`config.mk`:
```
export PLATFORM = ihp-sg13g2
export DESIGN_NAME = dl_rshift_arb
export DESIGN_NICKNAME = d
export VERILOG_FILES = /design/src/rtl/dl_pkg.sv /design/src/rtl/dl_rr_arb.sv /design/src/rtl/dl_rshift_a.sv /design/src/rtl/dl_rshift_arb.sv
export SDC_FILE = /design/constraint.sdc
export NUM_CORES = 1
export LEC_CHECK = 0
export ABC_AREA = 0
export ABC_CLOCK_PERIOD_IN_PS = 2000
export BUFFER_PORTS_ARGS = -buffer_cell sg13g2_buf_2
export CAP_MARGIN = 20
export CORE_AREA = 22 22 165 168
export DETAILED_ROUTE_END_ITERATION = 10
export DIE_AREA = 0 0 187 190
export PLACE_DENSITY = 0.73
export SLEW_MARGIN = 15
export SYNTH_ARGS = -nofsm -noshare
export SYNTH_HDL_FRONTEND = slang
export SYNTH_SLANG_ARGS = --single-unit
export TNS_END_PERCENT = 100
```
`constraint.sdc`:
```
create_clock -name clk -period 2 [get_ports clk]
set_input_delay 0.5 -clock clk [delete_from_list [all_inputs] [get_ports clk]]
set_output_delay 0.5 -clock clk [all_outputs]
set_load 0.01 [all_outputs]
```
`src/rtl/dl_pkg.sv`:
```
// Shared width defaults for the dl_* execute-stage shared units.
package dl_pkg;
  localparam int DL_NUM_BITS = 32;
  localparam int DL_NUM_REQ  = 4;
endpackage

```
`src/rtl/dl_rr_arb.sv`:
```
// Round-robin grant with a rotating priority pointer; only the winner moves it.
module dl_rr_arb
  import dl_pkg::*;
#(
  parameter int N = DL_NUM_REQ
) (
  input  logic         clk,
  input  logic         rst,
  input  logic [N-1:0] req,
  input  logic         en,
  output logic [N-1:0] gnt
);
  localparam int IW = $clog2(N);

  logic [IW-1:0] r_ptr;
  logic [IW-1:0] w_win;
  logic [IW-1:0] w_cand;
  logic [IW-1:0] w_nxt;
  logic          w_hit;

  // Scan ptr, ptr+1, ... with wrap; first asserted request wins.
  always_comb begin
    gnt    = '0;
    w_win  = '0;
    w_cand = '0;
    w_hit  = 1'b0;
    for (int k = 0; k < N; k++) begin
      w_cand = IW'((int'(r_ptr) + k) % N);
      if (!w_hit && req[w_cand]) begin
        w_hit = 1'b1;
        w_win = w_cand;
      end
    end
    if (en && !rst && w_hit) gnt[w_win] = 1'b1;
  end

  assign w_nxt = (w_win == IW'(N - 1)) ? '0 : w_win + 1'b1;

  always_ff @(posedge clk or posedge rst) begin
    if (rst)       r_ptr <= '0;
    else if (|gnt) r_ptr <= w_nxt;
  end
endmodule

```
`src/rtl/dl_rshift_a.sv`:
```
// Combinational arithmetic right shifter; sign is bit NUM_BITS-1.
module dl_rshift_a
  import dl_pkg::*;
#(
  parameter int NUM_BITS       = DL_NUM_BITS,
  parameter int NUM_SHIFT_BITS = $clog2(NUM_BITS)
) (
  input  logic [NUM_BITS-1:0]       i_data,
  input  logic [NUM_SHIFT_BITS-1:0] i_shamt,
  output logic [NUM_BITS-1:0]       o_data
);
  assign o_data = $unsigned($signed(i_data) >>> i_shamt);
endmodule

```
`src/rtl/dl_rshift_arb.sv`:
```
// Arbitrated access to one shared arithmetic right shifter with a single-entry
// registered valid/ready response.
module dl_rshift_arb
  import dl_pkg::*;
#(
  parameter int NUM_BITS = DL_NUM_BITS,
  parameter int NUM_REQ  = DL_NUM_REQ,
  localparam int NUM_SHIFT_BITS = $clog2(NUM_BITS),
  localparam int ID_BITS        = $clog2(NUM_REQ)
) (
  input  logic                              clk,
  input  logic                              rst,
  input  logic [NUM_REQ-1:0]                req_val,
  output logic [NUM_REQ-1:0]                req_rdy,
  input  logic [NUM_REQ*NUM_BITS-1:0]       req_data,
  input  logic [NUM_REQ*NUM_SHIFT_BITS-1:0] req_shamt,
  output logic                              resp_val,
  input  logic                              resp_rdy,
  output logic [NUM_BITS-1:0]               resp_data,
  output logic [ID_BITS-1:0]                resp_id
);
  logic                      r_val;
  logic [NUM_BITS-1:0]       r_data;
  logic [ID_BITS-1:0]        r_id;

  logic                      w_can_accept;
  logic [NUM_REQ-1:0]        w_gnt;
  logic                      w_xfer;
  logic [NUM_BITS-1:0]       w_opd;
  logic [NUM_SHIFT_BITS-1:0] w_sh;
  logic [ID_BITS-1:0]        w_id;
  logic [NUM_BITS-1:0]       w_res;

  // Draining and reloading on the same edge keeps throughput at one per cycle.
  assign w_can_accept = !r_val || resp_rdy;

  dl_rr_arb #(.N(NUM_REQ)) u_arb (
    .clk (clk),
    .rst (rst),
    .req (req_val),
    .en  (w_can_accept),
    .gnt (w_gnt)
  );

  // Grant is one-hot on an asserted request, so any grant is a transfer.
  assign w_xfer = |w_gnt;

  always_comb begin
    w_opd = '0;
    w_sh  = '0;
    w_id  = '0;
    for (int i = 0; i < NUM_REQ; i++) begin
      if (w_gnt[i]) begin
        w_opd = w_opd | req_data[i*NUM_BITS +: NUM_BITS];
        w_sh  = w_sh  | req_shamt[i*NUM_SHIFT_BITS +: NUM_SHIFT_BITS];
        w_id  = w_id  | ID_BITS'(i);
      end
    end
  end

  dl_rshift_a #(.NUM_BITS(NUM_BITS), .NUM_SHIFT_BITS(NUM_SHIFT_BITS)) u_shift (
    .i_data  (w_opd),
    .i_shamt (w_sh),
    .o_data  (w_res)
  );

  always_ff @(posedge clk or posedge rst) begin
    if (rst) begin
      r_val  <= 1'b0;
      r_data <= '0;
      r_id   <= '0;
    end else if (w_xfer) begin
      r_val  <= 1'b1;
      r_data <= w_res;
      r_id   <= w_id;
    end else if (resp_rdy) begin
      r_val  <= 1'b0;
    end
  end

  assign req_rdy   = w_gnt;
  assign resp_val  = r_val;
  assign resp_data = r_data;
  assign resp_id   = r_id;
endmodule
```
# ---- Yosys cells after proc, flatten, opt, wreduce, memory -nomap -nowiden
# Index checks and enable logic that the tools add are counted.
dict set report totals {
  reg_bits 37
  output_inout_bits 39
  wordCells 69
}
dict set report op_classes {
  add_sub_neg 4
  order_cmp 6
  n_eq_ne 1
  n_shift 1
  muxes 33
  bitwise 6
  reduce_logical 14
}
# operator count
set op_table {}
lappend op_table {{$mux W32} 4}
lappend op_table {{$or A32 B32 Y32} 3}
lappend op_table {{$sshr A32 B5 Y32} 1}
lappend op_table {{$mux W5} 4}
lappend op_table {{$lt A2 B3 Y1 const B} 5}
lappend op_table {{$or A5 B5 Y5} 3}
lappend op_table {{$mux W2} 7}
lappend op_table {{$mux W1} 12}
lappend op_table {{$bmux W1 S2} 4}
lappend op_table {{$logic_and A1 B1 Y1} 6}
lappend op_table {{$logic_not A1 Y1} 5}
lappend op_table {{$add A2 B1 Y2 const B} 2}
lappend op_table {{$add A2 B2 Y2 const B} 2}
lappend op_table {{$mux W4} 1}
lappend op_table {{$reduce_or A4 Y1} 1}
lappend op_table {{$demux W1 S2} 1}
lappend op_table {{$eq A2 B2 Y1 const B} 1}
lappend op_table {{$ge A2 B1 Y1 const B} 1}
lappend op_table {{$reduce_bool A2 Y1} 1}
lappend op_table {{$logic_or A1 B1 Y1} 1}

# ---- Logic depth before layout (Yosys ltp)
# Gate-level depths: netlist of the first run.
dict set report depth {
  depth_word 25
  depth_mapped 14
  depth_no_buf 9
}

# ---- Modules after synthesis
# A second synthesis of the first run with hierarchy kept.
dict set report unflattened {
  cells_unflattened 528
  hier_area_um2 7987.2
}
# mod instances cells_each area_each_um2 seq_area_each_um2
set by_module_without_submodules {}
lappend by_module_without_submodules {dl_rshift_a 1 290 3891.3 0.0}
lappend by_module_without_submodules {dl_rshift_arb 1 207 3747.6 1714.6}
lappend by_module_without_submodules {dl_rr_arb 1 31 348.4 98.0}

# ---- Least setup slack after synthesis of the first run
# Ideal clock, no wire load.
dict set report synth_path {
  path_kind {input to register}
  startpoint {input req_val[2]}
  endpoint {register r_data[1], in the netlist resp_data[1]}
  arrival_ps 1978
  t_required_ps 1861
  slack_ps -118
  cell_stages 13
  cell_sequence {nor2b_1 > a221oi_1 > buf_4 > nor2_2 > buf_8 > mux4_1 > buf_8 > nor2_2 > buf_8 > mux4_1 > nor2_1 > a221oi_1 > a221oi_1}
}
dict set report synth_via {
  elab_chain_len 25
  word_cells_on_any_way 45
}
# item line_no
set synth_lines {}
lappend synth_lines {{start, declared} dl_rshift_arb.sv:13} ;# input logic [NUM_REQ-1:0] req_val,
lappend synth_lines {{$bmux W1 S2} dl_rr_arb.sv:29} ;# if (!w_hit && req[w_cand]) begin
lappend synth_lines {{$mux W1 (implied by the code)} dl_rr_arb.sv:29}
lappend synth_lines {{$mux W1} dl_rr_arb.sv:29}
lappend synth_lines {{$logic_not A1 Y1} dl_rr_arb.sv:29}
lappend synth_lines {{$logic_and A1 B1 Y1} dl_rr_arb.sv:29}
lappend synth_lines {{$mux W1} dl_rr_arb.sv:29}
lappend synth_lines {{$logic_not A1 Y1} dl_rr_arb.sv:29}
lappend synth_lines {{$logic_and A1 B1 Y1} dl_rr_arb.sv:29}
lappend synth_lines {{[... 9 more ...]} --}
lappend synth_lines {{$mux W32 or $mux W5 (tied branches)} dl_rshift_arb.sv:53} ;# if (w_gnt[i]) begin
lappend synth_lines {{$or A32 B32 Y32 or $or A5 B5 Y5 (tied branches)} {dl_rshift_arb.sv:54, dl_rshift_arb.sv:55}}
lappend synth_lines {{$mux W32 or $mux W5 (tied branches)} dl_rshift_arb.sv:53}
lappend synth_lines {{$or A32 B32 Y32 or $or A5 B5 Y5 (tied branches)} {dl_rshift_arb.sv:54, dl_rshift_arb.sv:55}}
lappend synth_lines {{$mux W32 or $mux W5 (tied branches)} dl_rshift_arb.sv:53}
lappend synth_lines {{$or A32 B32 Y32 or $or A5 B5 Y5 (tied branches)} {dl_rshift_arb.sv:54, dl_rshift_arb.sv:55}}
lappend synth_lines {{$mux W32 or $mux W5 (tied branches)} dl_rshift_arb.sv:53}
lappend synth_lines {{$sshr A32 B5 Y32} dl_rshift_a.sv:12} ;# assign o_data = $unsigned($signed(i_data) >>> i_shamt);
lappend synth_lines {{end signal, assigned} dl_rshift_arb.sv:74} ;# r_data <= w_res;
lappend synth_lines {{end, declared} dl_rshift_arb.sv:23} ;# logic [NUM_BITS-1:0] r_data;
# Mark *: on every way between the ends. The rest lies on a longest branch, timed or not. The select of a mux whose other input is x is not followed.
# A chain may end at the register's enable or synchronous reset.

# ---- Final worst setup path of the first run
# Ends and elaborated chain as after synthesis.

==> metrics.cfg, run 1 <==
[worst_setup_path]
crit_type=in2reg
worstSetupStartpointType=primary input
worstPathMaxFanout=7
crit_required_ns=2.04
crit_path_cell_trace=buf_16 > nor2b_2 > a221oi_1 > buf_2 > or2_1 > buf_8 > mux4_1 > buf_1 > and2_2 > o21ai_1 > nand4_1 > a221oi_1 > a221oi_1
max_stage_delay_ns=0.28
cpMostUsedCell=a221oi_1
critPathSlowestCell=mux4_1
worstPathArrival_ns=2.24
cp-end-kind=flop

[cells_and_area]
syn_to_final_growth_pct=49.3
postLayoutCellArea_um2=13400
layout_common_cells=buf_2, buf_1, o21ai_1
multi_input_comb_area_um2=6380
antenna_cells=0
finalNetCount=1176
drive_gt1_share_pct=35.4
layout_commonest_cell=buf_2
fillers=1024
seq_area_um2=1810

[pwr]
fin_total_pwr_mw=6.41
peakVddDrop_v=0.0106
p_per_area_nw_per_um2=477
cellLeakagePower_nw=555

[floorplanning]
tap_cells=0
die_w_um=187
initial_utilization_pct=44.0
die-area_um2=35500
ioPinCount=194
core_area_um2=20500
die_h_um=190
placementRows=38

[min_path]
hold_class=reg2reg

[synth]
ys_seq_area_share_pct=20.1
synth_top_cell_by_area=dfrbpq_1
synthCells=598
synth_cell_types=37
synth_area_leaders=dfrbpq_1, mux4_1, mux2_1
syn_area_per_cell_um2=15.1
yosys_warnings=1
ys_seq_elements=37
syn-cell-area_um2=9000
synth_fp_nets=753
synth_top_area_share_pct=20.1

[clock_tree]
clkTransAtPathRegs_ns=0.03
h-tree-depth=3
clock-root-buffer=buf_8
cts_tree=built
cts_buffer_depth=2
clock_latency_ns=0.17
clock_sinks=37
cts_buffers=9

[job]
cap_violations=0

[global_route]
grt_start_max_net_pins=9
grt_util_all_layers_pct=11.6
grt_pass1_vias=6439
antenna_found_initial=0
gr-total-overflow=0
grt_pass1_wl_mm=46.6

[drt]
drt-initial-drc-count=576
ant_nets=0
wl_per_cell_um=31.2
viasPerCell=6.62
vias=6765
drtPass1Iterations=5
drcViolationCount=0
drt_wl_total_mm=31.9

[timing]
setup_ws_ns=-0.202
fmax_mhz=454
fanout_violations=0
finalSetupViolCount=30
finalHoldViolCount=0
period_share_pct=110
fin_skew_ns=0.00361
rsz0062_at_grt=true
final_max_slew_viol_count=0
max_slew.worst_pin.slew_ns=0.234
max_slew_margin_pct=90.7
period_minus_slack_ns=2.20

[placed_design]
hpwl_mm=26.7
port_buffers=193
gp_congestion=0.664
post_dp_cell_area_um2=12200

[status]
status=finished with violations
violations=negative setup slack

[registers in the layout, summed over array words and instances (netlist names)]
| register | count |
|---|---|
| resp_id | 2 |
| u_arb.r_ptr | 2 |
| resp_val | 1 |
| resp_data | 32 |
[logic make-up after synthesis]
kind of cell	synth area share (%)
flops	20.1
buf+inv	11.1
simple gates	23.6
xor+xnor	0.161
mux	28.0
compound gates	17.0
[per-layer routing]
metal | wire length [um] | vias up | share of wire (%) | global-route usage (%)
Metal1 | - | 3186 | - | -
Metal2 | 15000 | 3125 | 47 | 29.2
Metal3 | 14100 | 446 | 44 | 18.0
Metal4 | 2720 | 8 | 8.5 | 0.427
Metal5 | 36 | - | 0.11 | 0
[worst max-delay path: cells and delay by family]
| family | cells | cell delay (ns) |
|---|---|---|
| AOI/OAI and AO/OA | 4 | 0.61 |
| buffers and inverters | 4 | 0.40 |
| muxes | 1 | 0.28 |
| and+or+nand+nor | 4 | 0.46 |
[power breakdown]
group / switching, mW / total (mW) / internal [mW]
clock: 0.209 / 0.544 / 0.334
sequential: 0.119 / 1.55 / 1.43
combinational: 1.99 / 4.32 / 2.33
total: 2.31 / 6.41 / 4.10
[stage by stage]
step	cells	TNS, ns	hold WS [ns]	setup WS (ns)	utilization [%]
floorplan	598	-0.500	0.287	-0.101	-
global placement	956	-8.32	0.276	-0.350	59.8
detailed placement	956	-9.83	0.284	-0.386	59.8
CTS	997	-2.28	0.292	-0.120	63.4
global route	1022	-5.60	0.307	-0.246	65.6
finish	1022	-3.84	0.286	-0.202	65.6
[path summary, 6_finish.rpt]
check,from,endpoint,slack [ns],cells past startpoint
min reg2reg,resp_data[30],resp_data[30],0.29,2
max in group asynchronous,rst,resp_data[20],0.78,5
max reg2reg,u_arb.r_ptr[1],resp_data[1],-0.07,12
min in group asynchronous,rst,u_arb.r_ptr[1],0.83,3
max,req_val[2],resp_data[1],-0.20,13
min,resp_data[30],resp_data[30],0.29,2
[cells in the mapped netlist (all sizes together)]
master	number
a21o	11
a21oi	21
a221oi	23
a22oi	32
and2	18
and3	4
and4	8
buf	59
dfrbpq	37
inv	44
mux2	40
mux4	47
nand2	42
nand2b	8
nand3	37
nand3b	2
nand4	10
nor2	41
nor2b	4
nor3	33
nor4	9
o21ai	57
or2	5
or3	3
or4	2
xnor2	1
[repair_timing]
action | 4_1_cts | 5_1_grt
setup buffers | 29 | 25
gates resized for setup | 43 | 43
hold buffers | 0 | 0
setup endpoints to repair | 31 | 34
pin swaps | 46 | 50
[cell type report]
type | instances | area share, %
repair buffers | 471 | 35.5
clock inverters | 3 | 0.122
flip-flops and latches | 37 | 13.5
inverters | 44 | 1.78
multi-input cells | 458 | 47.5
clock buffers | 9 | 1.58
Note: power is estimated with default switching activity, not from simulation.
==> run 2, diff against run 1 <==
--- a/config.mk
+++ b/config.mk
@@ -10,8 +10,8 @@
 export BUFFER_PORTS_ARGS = -buffer_cell sg13g2_buf_2
 export CAP_MARGIN = 20
-export CORE_AREA = 22 22 165 168
+export CORE_AREA = 22 22 159 162
 export DETAILED_ROUTE_END_ITERATION = 10
-export DIE_AREA = 0 0 187 190
-export PLACE_DENSITY = 0.73
+export DIE_AREA = 0 0 181 184
+export PLACE_DENSITY = 0.79
 export SLEW_MARGIN = 15
 export SYNTH_ARGS = -nofsm -noshare
==> constraint.sdc (replaced) <==
create_clock -name clk -period 2 [get_ports clk]
set_input_delay 0.1 -clock clk [delete_from_list [all_inputs] [get_ports clk]]
set_output_delay 0.1 -clock clk [all_outputs]
set_load 0.01 [all_outputs]
==> run 2 against run 1 <==
Net effect:
- the run still ends with negative setup slack unresolved
- critical path type is now reg2reg
- sequential power hardly changed
- utilization rose by 4.1 points
- die area fell by 6.3%
- cell count down 3.3%
- critical endpoint is now resp_data[10]
- non-clock buffer count is 34 lower
- setup slack gained 0.00081 ns
- via count is 7.5% higher
==> metrics.cfg, run 2 (same netlist as run 1, synthesis figures left out) <==
[status]
status=finished with violations
violations=negative setup slack

[timing]
rsz0062_at_grt=true
finalSetupViolCount=29
finalHoldViolCount=0
fanout_violations=0
final_max_slew_viol_count=0
max_slew.worst_pin.slew_ns=0.233
period_minus_slack_ns=2.20
period_share_pct=110
fin_setup_tns_ns=-3.47
fin_skew_ns=0.00830
fin_hold_ws_ns=0.0503
fmax_mhz=454
setup_ws_ns=-0.201
max_slew_margin_pct=90.7

[cells_and_area]
finalNetCount=1142
fillers=833
post-route-util_pct=69.7
largest_register_ffs=32
drive_gt1_share_pct=35.9
antenna_cells=0
final_cells=988
layout_common_cells=buf_2, buf_1, o21ai_1
seq_area_um2=1820
multi_input_comb_area_um2=6370
layout_commonest_cell=buf_2
syn_to_final_growth_pct=44.1

[worst_setup_path]
critPathSlowestCell=mux4_1
worstSetupStartpointType=flop
crit_path_cell_trace=nand2_2 > buf_1 > a21oi_1 > nor3_2 > buf_2 > buf_8 > mux4_1 > buf_1 > o21ai_1 > mux2_1 > o21ai_1 > buf_2 > a221oi_1 > o21ai_1
crit_required_ns=2.10
cpMostUsedCell=o21ai_1
max_stage_delay_ns=0.30
worstPathMaxFanout=6
cp-end-kind=flop
crit_type=reg2reg
worstPathArrival_ns=2.30

[global_route]
grt_pass1_wl_mm=45.6
gr-total-overflow=0
antenna_found_initial=0
grt_pass1_vias=6451
grt_start_max_net_pins=9
grt_util_all_layers_pct=12.0

[placed_design]
gp_congestion=0.673
hpwl_mm=26.2
port_buffers=193
placedCellCount=901

[clock_tree]
cts_buffer_depth=2
clkTransAtPathRegs_ns=0.05
cts_buffers=9
clock-root-buffer=buf_4
clock_sinks=37
hold_buffers=0
clock_latency_ns=0.23
h-tree-depth=3
cts_tree=built

[pwr]
peakVddDrop_v=0.00685
cellLeakagePower_nw=471
fin_total_pwr_mw=6.26
p_per_area_nw_per_um2=482

[min_path]
hold_class=in2reg

[drt]
wl_per_cell_um=36.2
vias=7273
drtPass1Iterations=5
drcViolationCount=0
ant_nets=0
viasPerCell=7.36
drt_wl_total_mm=35.7
drt-initial-drc-count=724

[floorplanning]
ioPinCount=194
die_w_um=181
tap_cells=0
core_area_um2=18600
placementRows=36
initial_utilization_pct=48.4
die_h_um=184
die-area_um2=33300

[job]
cap_violations=0

-- run 2: layout make-up --
| class | count | area share, % |
|---|---|---|
| timing repair buffer | 437 | 33.9 |
| multi-input combinational | 458 | 49.1 |
| clock inverter | 3 | 0.126 |
| sequential | 37 | 14.0 |
| clock buffer | 9 | 1.01 |
| inverter | 44 | 1.87 |
-- run 2: worst paths after layout --
check,from,to,slack [ns],cells after the start
hold reg to reg,resp_data[29],resp_data[29],0.28,2
setup / recovery,u_arb.r_ptr[1],resp_data[10],-0.20,14
hold / removal,rst,resp_val,0.05,2
setup reg to reg,u_arb.r_ptr[1],resp_data[10],-0.20,14
max in group asynchronous,rst,resp_data[19],1.25,4
min in group asynchronous,rst,u_arb.r_ptr[0],0.20,2
-- run 2: layer usage --
layer / track usage [%] / wire length [um]
Metal3: 19.5 / 15300
Metal4: 0.932 / 5440
Metal2: 29.0 / 14900
Metal5: 0 / 126
-- run 2: per-stage QoR --
stage,area [um^2],worst slack [ns]
final,13000,-0.201
after global routing,13000,-0.237
after CTS,12200,-0.0480
after detailed placement,11700,-0.160
after global placement,11700,-0.0205
after floorplan,9000,0.168
-- run 2: worst max-delay path: cells and delay by family (launching register included) --
kind / cells / cell delay (ns)
buffers and inverters: 5 / 0.52
multiplexers: 2 / 0.52
AO/OA/AOI/OAI: 5 / 0.60
flip-flops: 1 / 0.21
AND/OR/NAND/NOR: 2 / 0.20
-- run 2: what timing repair did --
action / CTS / global route
setup buffers: 25 / 52
pin swaps: 24 / 62
resized for setup: 23 / 76
endpoints found under the setup margin: 27 / 31
-- run 2: power by group --
part           switching (mW)  internal [mW]
Combinational            2.09           2.28
Sequential              0.118           1.43
Clock                   0.174          0.169
Total                    2.38           3.88
==> run 3, diff against run 2 <==
PLACE_DENSITY = default   (was 0.79)
PLACE_DENSITY_LB_ADDON = 0.3   (was default)
==> run 3 against run 2 <==
Net effect:
- critical endpoint is now resp_data[18]
- combinational power is 8.9% lower
- first-iteration DRC count is 24% lower
- routed wire length shrank 12%
- largest cell class unchanged
- sequential share of layout area is 0.56 points higher
- critical path type unchanged
- clock power is 2% higher
- clock-buffer cell count did not move
- the run still ends with negative setup slack unresolved
==> metrics.cfg, run 3 (same netlist as run 1, synthesis figures left out) <==
[worst_setup_path]
path_delay_family=buffers and inverters
worstPathArrival_ns=2.15
cp-end-kind=flop
worst-path-buf-inv=6
critPathSlowestCell=mux4_1
crit_type=reg2reg
r2r_cells=15
max_stage_delay_ns=0.26
worstSetupStartpointType=flop
cpMostUsedCell=buf_2
crit_cells=15
crit_path_cell_trace=nand2_2 > a221oi_1 > buf_2 > nor2_2 > buf_2 > mux4_1 > buf_2 > o21ai_1 > buf_1 > mux2_1 > o21ai_1 > buf_2 > buf_1 > a21oi_1 > o21ai_1
worstPathMaxFanout=6
crit_required_ns=2.10

[floorplanning]
core_area_um2=18600
die-area_um2=33300
tap_cells=0
initial_utilization_pct=48.4
die_h_um=184
die_w_um=181
placementRows=36
ioPinCount=194

[placed_design]
hpwl_mm=26.1
port_buffers=193
pre_cts_ws_ns=-0.0984
gp_congestion=0.656
post_dp_cell_area_um2=11500

[drt]
drtPass1Iterations=5
dr_wl_metal3_mm=14.1
wl_metal4_mm=2.90
drcViolationCount=0
drt-initial-drc-count=550
vias=6526
ant_nets=0
viasPerCell=6.81
wl_metal2_mm=14.5
wl_per_cell_um=32.9
drt_wl_total_mm=31.6

[clock_tree]
clock_latency_ns=0.23
clkTransAtPathRegs_ns=0.04
clock-root-buffer=buf_4
clock_sinks=37
h-tree-depth=3
hold_buffers=0
cts_buffers=9
cts_tree=built
cts_buffer_depth=2

[timing]
setup_ws_ns=-0.0527
max_slew.worst_pin.slew_ns=0.250
fin_hold_ws_ns=0.0599
max_slew_margin_pct=90.0
period_minus_slack_ns=2.05
fin_skew_ns=0.00437
fmax_mhz=487
finalHoldViolCount=0
period_share_pct=103
fanout_violations=0
rsz0062_at_grt=true
final_max_slew_viol_count=0
finalSetupViolCount=6
fin_setup_tns_ns=-0.135

[cells_and_area]
postLayoutCellArea_um2=12500
finalNetCount=1113
syn_to_final_growth_pct=38.6
antenna_cells=0
largest_register_ffs=32
layout_common_cells=buf_2, buf_1, o21ai_1
layout_commonest_cell=buf_2
drive_gt1_share_pct=35.9

[status]
status=finished with violations
violations=negative setup slack

[global_route]
gr-total-overflow=0
grt_start_max_net_pins=9
grt_util_all_layers_pct=11.8
antenna_found_initial=0
grt_pass1_vias=6258
grt_pass1_wl_mm=44.6

[pwr]
cellLeakagePower_nw=481
p_per_area_nw_per_um2=469
fin_total_pwr_mw=5.85
peakVddDrop_v=0.00608

[min_path]
hold_depth=2
hold_class=in2reg

[job]
cap_violations=0

## run 3: changes by cell type in the layout (fill, tap and decap cells not counted), sizes merged
cell / change
buf: -29
## run 3: what timing repair did
action / CTS / global route
setup endpoints to repair: 21 / 30
pin swaps: 8 / 67
resized for setup: 7 / 74
setup buffers: 7 / 50
## run 3: worst paths after layout
kind / from / slack [ns] / end
worst max register to register: u_arb.r_ptr[1] / -0.05 / resp_data[18]
worst max-delay path: u_arb.r_ptr[1] / -0.05 / resp_data[18]
worst min-delay path: rst / 0.06 / resp_val
min in group asynchronous: rst / 0.25 / u_arb.r_ptr[1]
max in group asynchronous: rst / 1.26 / resp_data[28]
worst min register to register: resp_data[20] / 0.29 / resp_data[20]
## run 3: power breakdown
part           internal (mW)  switching [mW]  total [mW]
Sequential              1.43           0.108        1.54
Combinational           2.07            1.89        3.97
Clock                  0.169           0.179       0.349
## run 3: metal layers
metal   global-route usage (%)  vias to the layer above  share of wire (%)
Metal5                       0                        -               0.31
Metal4                    1.22                       11                9.2
Metal3                    19.1                      421                 45
Metal2                    28.2                     3041                 46
Metal1                       -                     3053                  -
## run 3: layout make-up
type	count	area, um^2
sequential	37	1820
multi-input combinational	458	6340
clock inverter	3	16.3
clock buffer	9	131
fill	924	6140
inverter	44	241
timing repair buffer	408	3940
## run 3: per-stage QoR
step	std cells	utilization, %
2_1_floorplan	598	-
3_3_place_gp	890	61.6
3_5_place_dp	890	61.6
4_1_cts	909	62.9
5_1_grt	959	67.0
6_report	959	67.0
